<file path="src/rtl/div_pkg.sv">
// Shared definitions for the sequential restoring divider.
// Optional feature macro: DIV_SIGNED_EN (signed division support in seq_divider).
package div_pkg;

   // Controller states; the 2-bit encoding leaves one unused code that recovers to IDLE
   typedef enum logic [1:0] {
      IDLE = 2'd0,
      RUN  = 2'd1,
      DONE = 2'd2
   } div_state_t;

   // Default operand/result width
   localparam int DIV_WIDTH = 32;

   // Divide-by-zero quotient: every bit set (replicated to the instance width)
   localparam logic [DIV_WIDTH-1:0] DIV0_QUOTIENT = '1;

   // Step counter width; one spare bit so WIDTH itself is representable
   function automatic int div_cnt_w(input int width);
      return $clog2(width) + 1;
   endfunction

endpackage

</file>
<file path="src/rtl/div_step.sv">
// One combinational restoring-division iteration: shift the next dividend
// bit into the partial remainder, trial-subtract the divisor, keep the
// difference only when it is non-negative, and record the quotient bit.
module div_step
   import div_pkg::*;
#(
   parameter int WIDTH = DIV_WIDTH
) (
   input  logic [WIDTH:0]   i_rem,
   input  logic [WIDTH-1:0] i_q,
   input  logic [WIDTH-1:0] i_divisor,
   output logic [WIDTH:0]   o_rem,
   output logic [WIDTH-1:0] o_q
);

   logic [WIDTH+1:0] w_shift;
   logic [WIDTH+1:0] w_diff;

   // Shift, trial subtract, then restore or accept based on the borrow bit
   always_comb begin
      w_shift = {i_rem, i_q[WIDTH-1]};
      w_diff  = w_shift - {2'b00, i_divisor};
      if (!w_diff[WIDTH+1]) begin
         o_rem = w_diff[WIDTH:0];
         o_q   = {i_q[WIDTH-2:0], 1'b1};
      end else begin
         o_rem = w_shift[WIDTH:0];
         o_q   = {i_q[WIDTH-2:0], 1'b0};
      end
   end

endmodule

</file>
<file path="src/rtl/seq_divider.sv">
// Multi-cycle restoring divider for the ALU divide path: quotient goes to
// zLOW, remainder to zHI, one quotient bit is resolved per clock.
// Handshake: start is sampled only in IDLE or DONE; busy is high for the
// whole RUN phase; done pulses for exactly one cycle when quotient,
// remainder and div_zero are freshly written, and those outputs then hold
// until the next result write or reset.
// Optional feature macro: DIV_SIGNED_EN adds the sgn port and truncating
// signed division; without it all operations are unsigned.
module seq_divider
   import div_pkg::*;
#(
   parameter int WIDTH = DIV_WIDTH
) (
   input  logic             clk,
   input  logic             clr,
   input  logic             start,
   input  logic [WIDTH-1:0] dividend,
   input  logic [WIDTH-1:0] divisor,
`ifdef DIV_SIGNED_EN
   input  logic             sgn,
`endif
   output logic [WIDTH-1:0] quotient,
   output logic [WIDTH-1:0] remainder,
   output logic             busy,
   output logic             done,
   output logic             div_zero,
   output div_state_t       dbg_state
);

   localparam int CW = div_cnt_w(WIDTH);

   div_state_t       r_state;
   logic [CW-1:0]    r_count;
   logic [WIDTH:0]   r_rem;
   logic [WIDTH-1:0] r_q;
   logic [WIDTH-1:0] r_div;
   logic [WIDTH-1:0] r_quotient;
   logic [WIDTH-1:0] r_remainder;
   logic             r_busy;
   logic             r_done;
   logic             r_div_zero;
   logic             r_neg_q;
   logic             r_neg_r;

   logic [WIDTH:0]   w_rem_nxt;
   logic [WIDTH-1:0] w_q_nxt;
   logic [WIDTH-1:0] w_a_mag;
   logic [WIDTH-1:0] w_b_mag;
   logic             w_neg_q;
   logic             w_neg_r;
   logic [WIDTH-1:0] w_q_fin;
   logic [WIDTH-1:0] w_r_fin;
   logic [WIDTH-1:0] w_div0_q;

   assign w_div0_q = {WIDTH{DIV0_QUOTIENT[0]}};

   div_step #(
      .WIDTH(WIDTH)
   ) u_step (
      .i_rem     (r_rem),
      .i_q       (r_q),
      .i_divisor (r_div),
      .o_rem     (w_rem_nxt),
      .o_q       (w_q_nxt)
   );

   // Operand magnitudes at start and sign fix-up of the final step's result
   always_comb begin
`ifdef DIV_SIGNED_EN
      w_neg_r = sgn & dividend[WIDTH-1];
      w_neg_q = w_neg_r ^ (sgn & divisor[WIDTH-1]);
      w_a_mag = w_neg_r ? (~dividend + 1'b1) : dividend;
      w_b_mag = (sgn & divisor[WIDTH-1]) ? (~divisor + 1'b1) : divisor;
      w_q_fin = r_neg_q ? (~w_q_nxt + 1'b1) : w_q_nxt;
      w_r_fin = r_neg_r ? (~w_rem_nxt[WIDTH-1:0] + 1'b1) : w_rem_nxt[WIDTH-1:0];
`else
      w_neg_r = 1'b0;
      w_neg_q = 1'b0;
      w_a_mag = dividend;
      w_b_mag = divisor;
      w_q_fin = w_q_nxt;
      w_r_fin = w_rem_nxt[WIDTH-1:0];
`endif
   end

   // Controller FSM with counter, work registers and registered outputs
   always_ff @(posedge clk or negedge clr) begin
      if (!clr) begin
         r_state     <= IDLE;
         r_count     <= '0;
         r_rem       <= '0;
         r_q         <= '0;
         r_div       <= '0;
         r_quotient  <= '0;
         r_remainder <= '0;
         r_busy      <= 1'b0;
         r_done      <= 1'b0;
         r_div_zero  <= 1'b0;
         r_neg_q     <= 1'b0;
         r_neg_r     <= 1'b0;
      end else begin
         case (r_state)
            IDLE, DONE: begin
               r_done  <= 1'b0;
               r_busy  <= 1'b0;
               r_state <= IDLE;
               if (start) begin
                  if (divisor != '0) begin
                     r_rem   <= '0;
                     r_q     <= w_a_mag;
                     r_div   <= w_b_mag;
                     r_neg_q <= w_neg_q;
                     r_neg_r <= w_neg_r;
                     r_count <= '0;
                     r_busy  <= 1'b1;
                     r_state <= RUN;
                  end else begin
                     // Divide-by-zero resolves immediately, identical for signed ops
                     r_quotient  <= w_div0_q;
                     r_remainder <= dividend;
                     r_div_zero  <= 1'b1;
                     r_done      <= 1'b1;
                     r_state     <= DONE;
                  end
               end
            end
            RUN: begin
               r_rem   <= w_rem_nxt;
               r_q     <= w_q_nxt;
               r_count <= r_count + 1'b1;
               // The WIDTH-th step writes its own outputs straight to the result registers
               if (r_count == CW'(WIDTH - 1)) begin
                  r_quotient  <= w_q_fin;
                  r_remainder <= w_r_fin;
                  r_div_zero  <= 1'b0;
                  r_done      <= 1'b1;
                  r_busy      <= 1'b0;
                  r_state     <= DONE;
               end
            end
            default: begin
               r_state <= IDLE;
               r_busy  <= 1'b0;
               r_done  <= 1'b0;
            end
         endcase
      end
   end

   assign quotient  = r_quotient;
   assign remainder = r_remainder;
   assign busy      = r_busy;
   assign done      = r_done;
   assign div_zero  = r_div_zero;
   assign dbg_state = r_state;

endmodule
</file>
<file path="config.mk">
export PLATFORM = ihp-sg13g2
export DESIGN_NAME = seq_divider
export DESIGN_NICKNAME = d
export VERILOG_FILES = /design/src/rtl/div_pkg.sv /design/src/rtl/div_step.sv /design/src/rtl/seq_divider.sv
export SDC_FILE = /design/constraint.sdc
export NUM_CORES = 1
export LEC_CHECK = 0
export BUFFER_PORTS_ARGS = -buffer_cell sg13g2_buf_2
export CORE_MARGIN = 35
export CORE_UTILIZATION = 55
export DETAILED_ROUTE_END_ITERATION = 8
export PLACE_DENSITY = 0.76
export SLEW_MARGIN = 10
export SYNTH_ARGS = -nofsm -noshare
export SYNTH_HDL_FRONTEND = slang
export SYNTH_HIERARCHICAL = 1
export SYNTH_SLANG_ARGS = --single-unit
</file>
<file path="constraint.sdc">
create_clock -name clk -period 4.2 [get_ports clk]
set_input_delay 0.21 -clock clk [delete_from_list [all_inputs] [get_ports clk]]
set_output_delay 0.21 -clock clk [all_outputs]
set_load 0.1 [all_outputs]
</file>
==> impl_metrics.yaml, run 1 <==
timing:
  whs_ns: 0.0247
  drv_fanout: 1
  max_slew.worst_pin.slew_ns: 0.711
  setup_viol: 0
  tns_ns: 0
  drv_slew: 0
  max_clock_freq_ghz: 0.306
  fin_crit_sh_pct: 77.8
  rsz0062_at_grt: "false"
  slew_headroom_pct: 71.7
  fin_crit_ns: 3.27
  hold_viol_final: 0
  finalClockSkew_ns: 0.00926
global_routing:
  overflow: 0
  track_usage_pct: 8.10
  antenna_found_initial: 0
  grt_max_degree: 17
  grt_pass1_wl_mm: 57.5
  grt_pass1_vias: 8057
synth:
  ys_warn_count: 4
  synth_nets: 1081
  synth_comb_area_leader: "compound AO/OA/AOI/OAI gates"
  synth-seq-cells: 170
  synthXorXnorAreaFrac_pct: 5.42
  synth-compound-area-share_pct: 15.2
  postSynthAreaPerCell_um2: 17.2
  yosys.area_share.simple_pct: 14.3
  synthCells: 1014
  synth_area_um2: 17400
  yosysSeqAreaShare_pct: 47.9
  synth_top_area_share_pct: 47.9
  yosys.area.top_type: "dfrbpq_1"
  synth_cell_types: 36
  synthTopCellsByArea: "dfrbpq_1 48%, mux2_1 6.9%, a21o_1 5.5%, inv_1 4.0%, a221oi_1 3.8%"
  synth.area.mux_share_pct: 6.88
power:
  power.total_mw: 8.01
  power.leakage_nw: 832
  p_switching_mw: 2.61
  netSwitchingFraction_pct: 32.5
  comb_power_share_pct: 39.2
  peakVddDrop_uv: 6580
  intPower_mw: 5.40
  powerDensity_nw_per_um2: 406
  p_seq_share_pct: 40.0
  clkPwrFrac_pct: 20.8
clock_tree:
  worstSkewPairLatency_ns: 0.37
  clk_path_buf_depth: 3
  htree_levels: 5
  cts_tree: "done"
  cts_resized: 0
  hold_buffers: 0
  cts_buffers: 49
  clk_pin_slew_ns: 0.03
  cts_setup_buffers: 0
  clkSinkCount: 170
  root_buffer: "buf_8"
floorplanning:
  io_pins: 136
  rows: 46
  die_area_um2: 61400
  taps: 0
  die_h_um: 248
  start_util_pct: 56.3
  die_x_um: 248
  coreArea_um2: 30900
finish:
  diodes: 0
  area_delta_synth_final_pct: 13.4
  layout_common_cells: "170 x dfrbpq_1, 138 x inv_1, 138 x buf_2"
  final_core_util_pct: 63.9
  layout_commonest_cell: "dfrbpq_1"
  drive_above_1_share_pct: 18.6
  fin_nets: 1266
  fin_area_um2: 19700
  seq_area_um2: 8330
  multiInputGateArea_um2: 7260
  fillers: 1549
run_status:
  violations: "max-fanout violations"
  outcome: "finished with violations"
placement:
  gp_congestion: 0.564
  portBuffers: 135
  dp_hpwl_mm: 30.5
  placed_area_um2: 18100
route:
  drt-pass1-iter-count: 5
  routed_wl_mm: 38.1
  vias_per_cell: 6.45
  drt-initial-drc-count: 464
  ant_nets: 0
  num_vias: 7784
  drc: 0
  wl_per_cell_um: 31.5
min_path:
  min_to: "r_q[1]"
  hp-start: "dividend[1]"
  min_path_cells: 3
  hold_class: "in -> reg"
critical_path:
  r2r_cells: 17
  cp.required_ns: 4.46
  endpoint_kind: "register"
  path_class: "reg -> reg"
  r2r-start: "r_div[2]"
  r2r_slack_ns: 0.93
  crit_arrival_ns: 3.53
  timing.rr.end: "remainder[11]"
  crit_fanout: 8
  worst_setup_path_start_kind: "register"
run:
  maxCapViolCount: 0
==> power groups by stage <==
stage,sequential [mW],clock (mW),combinational (mW)
floorplan,3.48,0,2.39
global placement,3.21,0,3.05
detailed placement,3.22,0,3.10
CTS,3.20,1.67,3.13
global route,3.25,1.75,3.43
finish,3.21,1.67,3.14
==> how the worst max path moves through the flow <==
| stage | endpoint | from | cells past startpoint | slack (ns) |
|---|---|---|---|---|
| floorplan | remainder[24] | r_rem[13] | 17 | 1.88 |
| global placement | remainder[13] | r_div[3] | 17 | 1.11 |
| detailed placement | remainder[11] | r_div[2] | 17 | 1.0 |
| CTS | remainder[11] | r_div[3] | 17 | 1.00 |
| global route | remainder[11] | r_div[2] | 17 | 0.66 |
| finish | remainder[11] | r_div[2] | 17 | 0.93 |
==> stage by stage <==
step,setup WS (ns),std cells
after floorplan,1.88,1014
after global placement,1.11,1146
after detailed placement,0.997,1146
after CTS,1.00,1205
after global routing,0.656,1207
final,0.933,1207
==> cell usage after synthesis, drive strengths merged <==
cell	count
a221oi	46
nand3	13
and4	5
nand2b	33
inv	130
and3	1
a22oi	38
buf	86
mux2	66
or2	8
nand4	5
a21o	75
o21ai	35
xor2	30
nor2	81
xnor2	35
nor4	11
nor3	11
nand2	28
or3	4
nor2b	30
and2	39
dfrbpq	170
a21oi	31
nand3b	3
==> final cells by class <==
| class | count | area share, % |
|---|---|---|
| Multi-Input combinational cell | 628 | 36.8 |
| Timing Repair Buffer | 220 | 9.45 |
| Inverter | 130 | 3.61 |
| Clock inverter | 10 | 0.276 |
| Clock buffer | 49 | 7.62 |
| Sequential cell | 170 | 42.2 |
==> sequential cells by signal (all words and copies together), names as in the netlist <==
| name | cells |
|---|---|
| dbg_state | 1 |
| div_zero | 1 |
| done | 1 |
| quotient | 32 |
| r_count | 6 |
| r_div | 32 |
| r_q | 32 |
| r_rem | 33 |
| remainder | 32 |
==> per-layer routing <==
metal   part of all wire [%]  wire length (um)  GRT usage (%)
Metal4                   3.0              1140         0.0416
Metal5                 0.074                28              0
Metal2                    52             19700           19.7
Metal3                    45             17200           13.3
==> kinds of logic (layout without fill, tap and decap cells) <==
family                    count (synthesis)  count (layout)
and+or+nand+nor                         272             272
AOI/OAI and AO/OA                       225             225
buffers and inverters                   216             409
DFF                                     170             170
muxes                                    66              66
xor gates and xnor gates                 65              65
==> critical path, cell delays in order (launching register included) <==
cell and delay, ns:
dfrbpq_1 0.21, nor2b_1 0.18, a22oi_1 0.08, and4_1 0.12, a221oi_1 0.36, or2_2 0.21, nand3_1 0.15, a221oi_1 0.22
o21ai_1 0.13, and2_2 0.12, a221oi_1 0.41, buf_2 0.27, buf_2 0.20, nor2_2 0.07, xor2_1 0.10, and2_1 0.09
a21o_1 0.11, mux2_1 0.11
Power figures use the tool's default switching activity.
==> run 2: changes to the inputs <==
--- a/config.mk
+++ b/config.mk
@@ -7,9 +7,9 @@
 export LEC_CHECK = 0
 export BUFFER_PORTS_ARGS = -buffer_cell sg13g2_buf_2
 export CORE_MARGIN = 35
-export CORE_UTILIZATION = 55
+export CORE_UTILIZATION = 53
 export DETAILED_ROUTE_END_ITERATION = 8
-export PLACE_DENSITY = 0.76
+export PLACE_DENSITY = 0.77
 export SLEW_MARGIN = 10
 export SYNTH_ARGS = -nofsm -noshare
 export SYNTH_HDL_FRONTEND = slang
==> constraint.sdc (replaced) <==
create_clock -name clk -period 2.9 [get_ports clk]
set_input_delay 0.145 -clock clk [delete_from_list [all_inputs] [get_ports clk]]
set_output_delay 0.145 -clock clk [all_outputs]
set_load 0.1 [all_outputs]
==> run 2 against run 1 <==
The flow still finishes with violations (max-fanout violations). Sequential cell count stayed put. Final area is 5.5% higher. Via count is 3.4% higher. Core utilization is 0.86 points higher. Global-route usage hardly changed. Critical path type unchanged.
==> impl_metrics.yaml, run 2 (synthesis results as in run 1) <==
finish:
  fin_area_um2: 20800
  area_delta_synth_final_pct: 19.7
  fin_nets: 1336
  diodes: 0
  fillers: 1524
  layout_common_cells: "169 x dfrbpq_1, 138 x inv_1, 138 x buf_2"
  regMostFlops: "r_rem"
  layout_commonest_cell: "dfrbpq_1"
  drive_above_1_share_pct: 18.2
  largest_register_ffs: 33
  multiInputGateArea_um2: 7270
  seq_area_um2: 8330
  fin_cells: 1277
  final_core_util_pct: 64.7
timing:
  slew_headroom_pct: 73.3
  setup_slack_ns: 0.185
  fin_crit_ns: 2.71
  whs_ns: 0.0146
  fin_crit_sh_pct: 93.6
  rsz0062_at_grt: "false"
  drv_fanout: 1
  max_clock_freq_ghz: 0.368
  tns_ns: 0
  drv_slew: 0
  setup_viol: 0
  max_slew.worst_pin.slew_ns: 0.669
  finalClockSkew_ns: 0.0101
  hold_viol_final: 0
clock_tree:
  worstSkewPairLatency_ns: 0.37
  cts_tree: "done"
  clkSinkCount: 170
  root_buffer: "buf_8"
  htree_levels: 5
  cts_buffers: 49
  clk_path_buf_depth: 3
  clk_pin_slew_ns: 0.03
critical_path:
  path_class: "reg -> reg"
  crit_buf_inv: 2
  cp_cell_sequence: "nor2b_2, a221oi_1, nand4_1, a221oi_1, nand2b_2, nand3_1, a221oi_1, o21ai_1, and2_2, a221oi_1, buf_4, buf_4, nor2_2, xor2_1, and2_1, a21o_1, mux2_1"
  slowest_delay_ns: 0.23
  worst_setup_path_start_kind: "register"
  cp.required_ns: 3.15
  cp.depth: 17
  crit_arrival_ns: 2.96
  r2r_cells: 17
  endpoint_kind: "register"
  critPathSlowestCell: "dfrbpq_1"
  critical-path-top-delay-family: "compound AO/OA/AOI/OAI gates"
  crit_path_frequent_cell: "a221oi_1"
  crit_fanout: 8
power:
  p_seq_share_pct: 39.5
  power.total_mw: 11.8
  peakVddDrop_uv: 8940
  powerDensity_nw_per_um2: 565
  comb_power_share_pct: 39.8
  clkPwrFrac_pct: 20.7
  netSwitchingFraction_pct: 32.6
  power.leakage_nw: 875
  p_switching_mw: 3.83
  intPower_mw: 7.93
floorplanning:
  rows: 47
  die_x_um: 251
  io_pins: 136
  die_area_um2: 63100
  coreArea_um2: 32100
  taps: 0
  die_h_um: 251
  start_util_pct: 54.1
placement:
  place_ws_ns: 0.0637
  dp_hpwl_mm: 30.4
  portBuffers: 135
  dp_cells: 1151
  placed_area_um2: 18200
  gp_congestion: 0.564
route:
  wl_metal2_mm: 20.3
  wl_metal4_mm: 1.22
  num_vias: 8047
  vias_per_cell: 6.30
  routed_wl_mm: 39.4
  wl_metal3_mm: 17.8
  drt-pass1-iter-count: 4
  wl_per_cell_um: 30.8
  ant_nets: 0
  drt-initial-drc-count: 468
  drc: 0
global_routing:
  grt_pass1_wl_mm: 58.8
  antenna_found_initial: 0
  track_usage_pct: 8.15
  overflow: 0
  grt_pass1_vias: 8295
  grt_max_degree: 17
run_status:
  violations: "max-fanout violations"
  outcome: "finished with violations"
min_path:
  hold_class: "in -> async"
run:
  maxCapViolCount: 0
-- run 2: changes by cell type in the layout (fill, tap and decap cells not counted) --
cell	previous run	this run
nand2b_2	0	1
dfrbpq_2	0	1
buf_1	80	86
dlygate4sd3_1	2	61
dfrbpq_1	170	169
buf_4	0	5
nand2b_1	33	32
-- run 2: power by group through the flow --
stage	combinational [mW]	clock (mW)	sequential (mW)
CTS	4.60	2.44	4.64
global placement	4.42	0	4.64
detailed placement	4.50	0	4.66
floorplan	3.45	0	5.04
global route	5.11	2.55	4.71
finish	4.69	2.43	4.65
-- run 2: layout make-up --
type	instances	area share, %
inverters	130	3.42
clock buffers	49	7.23
repair buffers	290	14.1
clock inverters	10	0.262
multi-input cells	628	34.9
flip-flops and latches	170	40.0
-- run 2: metal layers --
| metal | vias to the layer above | global-route usage, % | part of all wire, % |
|---|---|---|---|
| Metal1 | 4052 | - | - |
| Metal2 | 3790 | 20.0 | 52 |
| Metal3 | 205 | 13.2 | 45 |
| Metal4 | 0 | 0.110 | 3.1 |
| Metal5 | - | 0 | 0 |
-- run 2: worst paths after layout --
path / slack, ns / from / to
worst max-delay path: 0.19 / r_rem[12] / remainder[16]
worst min-delay path: 0.01 / clr / r_q[28]
worst max register to register: 0.19 / r_rem[12] / remainder[16]
worst min register to register: 0.28 / quotient[20] / quotient[20]
max in group asynchronous: 1.96 / clr / quotient[5]
min in group clk: 0.02 / divisor[0] / r_div[0]
-- run 2: what timing repair did --
item,4_1_cts,5_1_grt
setup buffers,0,6
endpoints found under the setup margin,0,48
resized for setup,0,8
hold endpoints to repair,61,0
hold buffers,61,0
==> run 3: changes to the inputs <==
--- a/config.mk
+++ b/config.mk
@@ -6,6 +6,7 @@
 export NUM_CORES = 1
 export LEC_CHECK = 0
 export BUFFER_PORTS_ARGS = -buffer_cell sg13g2_buf_2
+export CORE_ASPECT_RATIO = 1.1
 export CORE_MARGIN = 35
 export CORE_UTILIZATION = 53
 export DETAILED_ROUTE_END_ITERATION = 8
==> run 3 against run 2 <==
Sequential share of layout area is 0.12 points lower. Wire length is 4.0% higher. Core utilization is 0.73 points higher. The run still ends with max-fanout violations unresolved. Sequential cell count stayed put. Critical path depth is 1 higher. Setup slack worse by 0.030 ns. Largest power group unchanged. Critical path type unchanged. Register-to-register slack worse by 0.03 ns.
==> impl_metrics.yaml, run 3 (synthesis results as in run 1) <==
finish:
  fillers: 1486
  regMostFlops: "r_rem"
  fin_cells: 1284
  largest_register_ffs: 33
  area_delta_synth_final_pct: 20.1
  diodes: 0
  fin_nets: 1343
  layout_commonest_cell: "dfrbpq_1"
  layout_common_cells: "165 x dfrbpq_1, 139 x buf_2, 138 x inv_1"
  fin_area_um2: 20900
  drive_above_1_share_pct: 18.5
global_routing:
  overflow: 0
  track_usage_pct: 8.39
  grt_pass1_vias: 8329
  grt_pass1_wl_mm: 61.0
  grt_max_degree: 17
  antenna_found_initial: 0
route:
  ant_nets: 0
  num_vias: 8113
  vias_per_cell: 6.32
  drt-pass1-iter-count: 5
  wl_metal3_mm: 17.3
  wl_metal4_mm: 1.54
  drc: 0
  drt-initial-drc-count: 420
  routed_wl_mm: 41.0
  wl_metal2_mm: 22.1
  dr.max_layer_used: "Metal4"
  wl_per_cell_um: 31.9
floorplanning:
  die_x_um: 243
  io_pins: 136
  die_area_um2: 63100
  coreArea_um2: 31900
  start_util_pct: 54.5
  die_h_um: 260
  taps: 0
  rows: 49
clock_tree:
  cts_buffers: 49
  clk_pin_slew_ns: 0.03
  clk_path_buf_depth: 3
  root_buffer: "buf_8"
  cts_tree: "done"
  htree_levels: 5
  clkSinkCount: 170
  worstSkewPairLatency_ns: 0.38
power:
  peakVddDrop_uv: 8900
  powerDensity_nw_per_um2: 569
  power.total_mw: 11.9
  power.leakage_nw: 860
timing:
  hold_viol_final: 0
  fin_crit_sh_pct: 94.6
  drv_fanout: 1
  fin_crit_ns: 2.74
  setup_viol: 0
  max_clock_freq_ghz: 0.364
  slew_headroom_pct: 82.8
  tns_ns: 0
  max_slew.worst_pin.slew_ns: 0.432
  finalClockSkew_ns: 0.0161
  drv_slew: 0
min_path:
  hold_class: "in -> reg"
placement:
  portBuffers: 135
  dp_hpwl_mm: 31.6
  placed_area_um2: 18200
  gp_congestion: 0.570
  dp_cells: 1156
run_status:
  violations: "max-fanout violations"
  outcome: "finished with violations"
critical_path:
  path_class: "reg -> reg"
  crit_fanout: 8
  r2r_slack_ns: 0.16
  crit_arrival_ns: 2.99
  worst_setup_path_start_kind: "register"
  endpoint_kind: "register"
  cp.required_ns: 3.15
run:
  maxCapViolCount: 0
-- run 3: changes by cell type in the layout (fill, tap and decap cells not counted), sizes merged --
cell and change:
buf +6, dlygate4sd3 +1
-- run 3: area by class of cell --
class	instances	area, um^2	area share (%)
Sequential cell	170	8340	39.9
Clock inverter	10	54.4	0.260
Inverter	130	711	3.40
Multi-Input combinational cell	628	7280	34.8
Timing Repair Buffer	297	3010	14.4
Clock buffer	49	1500	7.20
-- run 3: where the power goes --
group          total, mW  switching [mW]  internal (mW)
clock network       2.43           0.786           1.65
registers           4.65           0.416           4.23
logic               4.82            2.73           2.09
-- run 3: worst paths after layout --
check | start | depth (start not counted) | end
min reg2reg | quotient[17] | 2 | quotient[17]
min | dividend[21] | 3 | r_q[21]
max reg2reg | r_div[24] | 18 | remainder[15]
min in group asynchronous | clr | 2 | remainder[31]
max | r_div[24] | 18 | remainder[15]
max in group asynchronous | clr | 6 | r_rem[20]
-- run 3: what timing repair did --
item,in CTS,in global routing
endpoints found under the hold margin,62,0
hold buffers,62,0
resized for setup,0,12
setup buffers,0,7
endpoints found under the setup margin,0,44
-- run 3: stage by stage --
step | hold WS [ns] | setup slack, ns | utilization, %
floorplan | 0.242 | 0.583 | -
global placement | 0.275 | 0.229 | 57.1
detailed placement | 0.276 | 0.0878 | 57.1
CTS | 0.00522 | 0.0606 | 65.2
global route | 0.00965 | -0.00999 | 65.5
finish | 0.0251 | 0.156 | 65.5
-- run 3: metal layers --
layer,vias to the layer above,GRT usage (%)
Metal5,-,0
Metal4,0,0.316
Metal3,210,12.9
Metal2,3845,21.1
Metal1,4058,-
-- run 3: critical path, stage by stage, from the launching register on --
cell and delay (ns):
dfrbpq_1 0.25, nor2b_1 0.15, nor4_1 0.09, a221oi_1 0.18
or3_1 0.17, and4_1 0.19, nand3_1 0.13, a221oi_1 0.25
o21ai_1 0.12, and2_2 0.12, a221oi_1 0.15, buf_2 0.12
buf_2 0.12, buf_8 0.11, nor2_2 0.04, xor2_1 0.09
and2_1 0.11, a21o_1 0.12, mux2_1 0.12
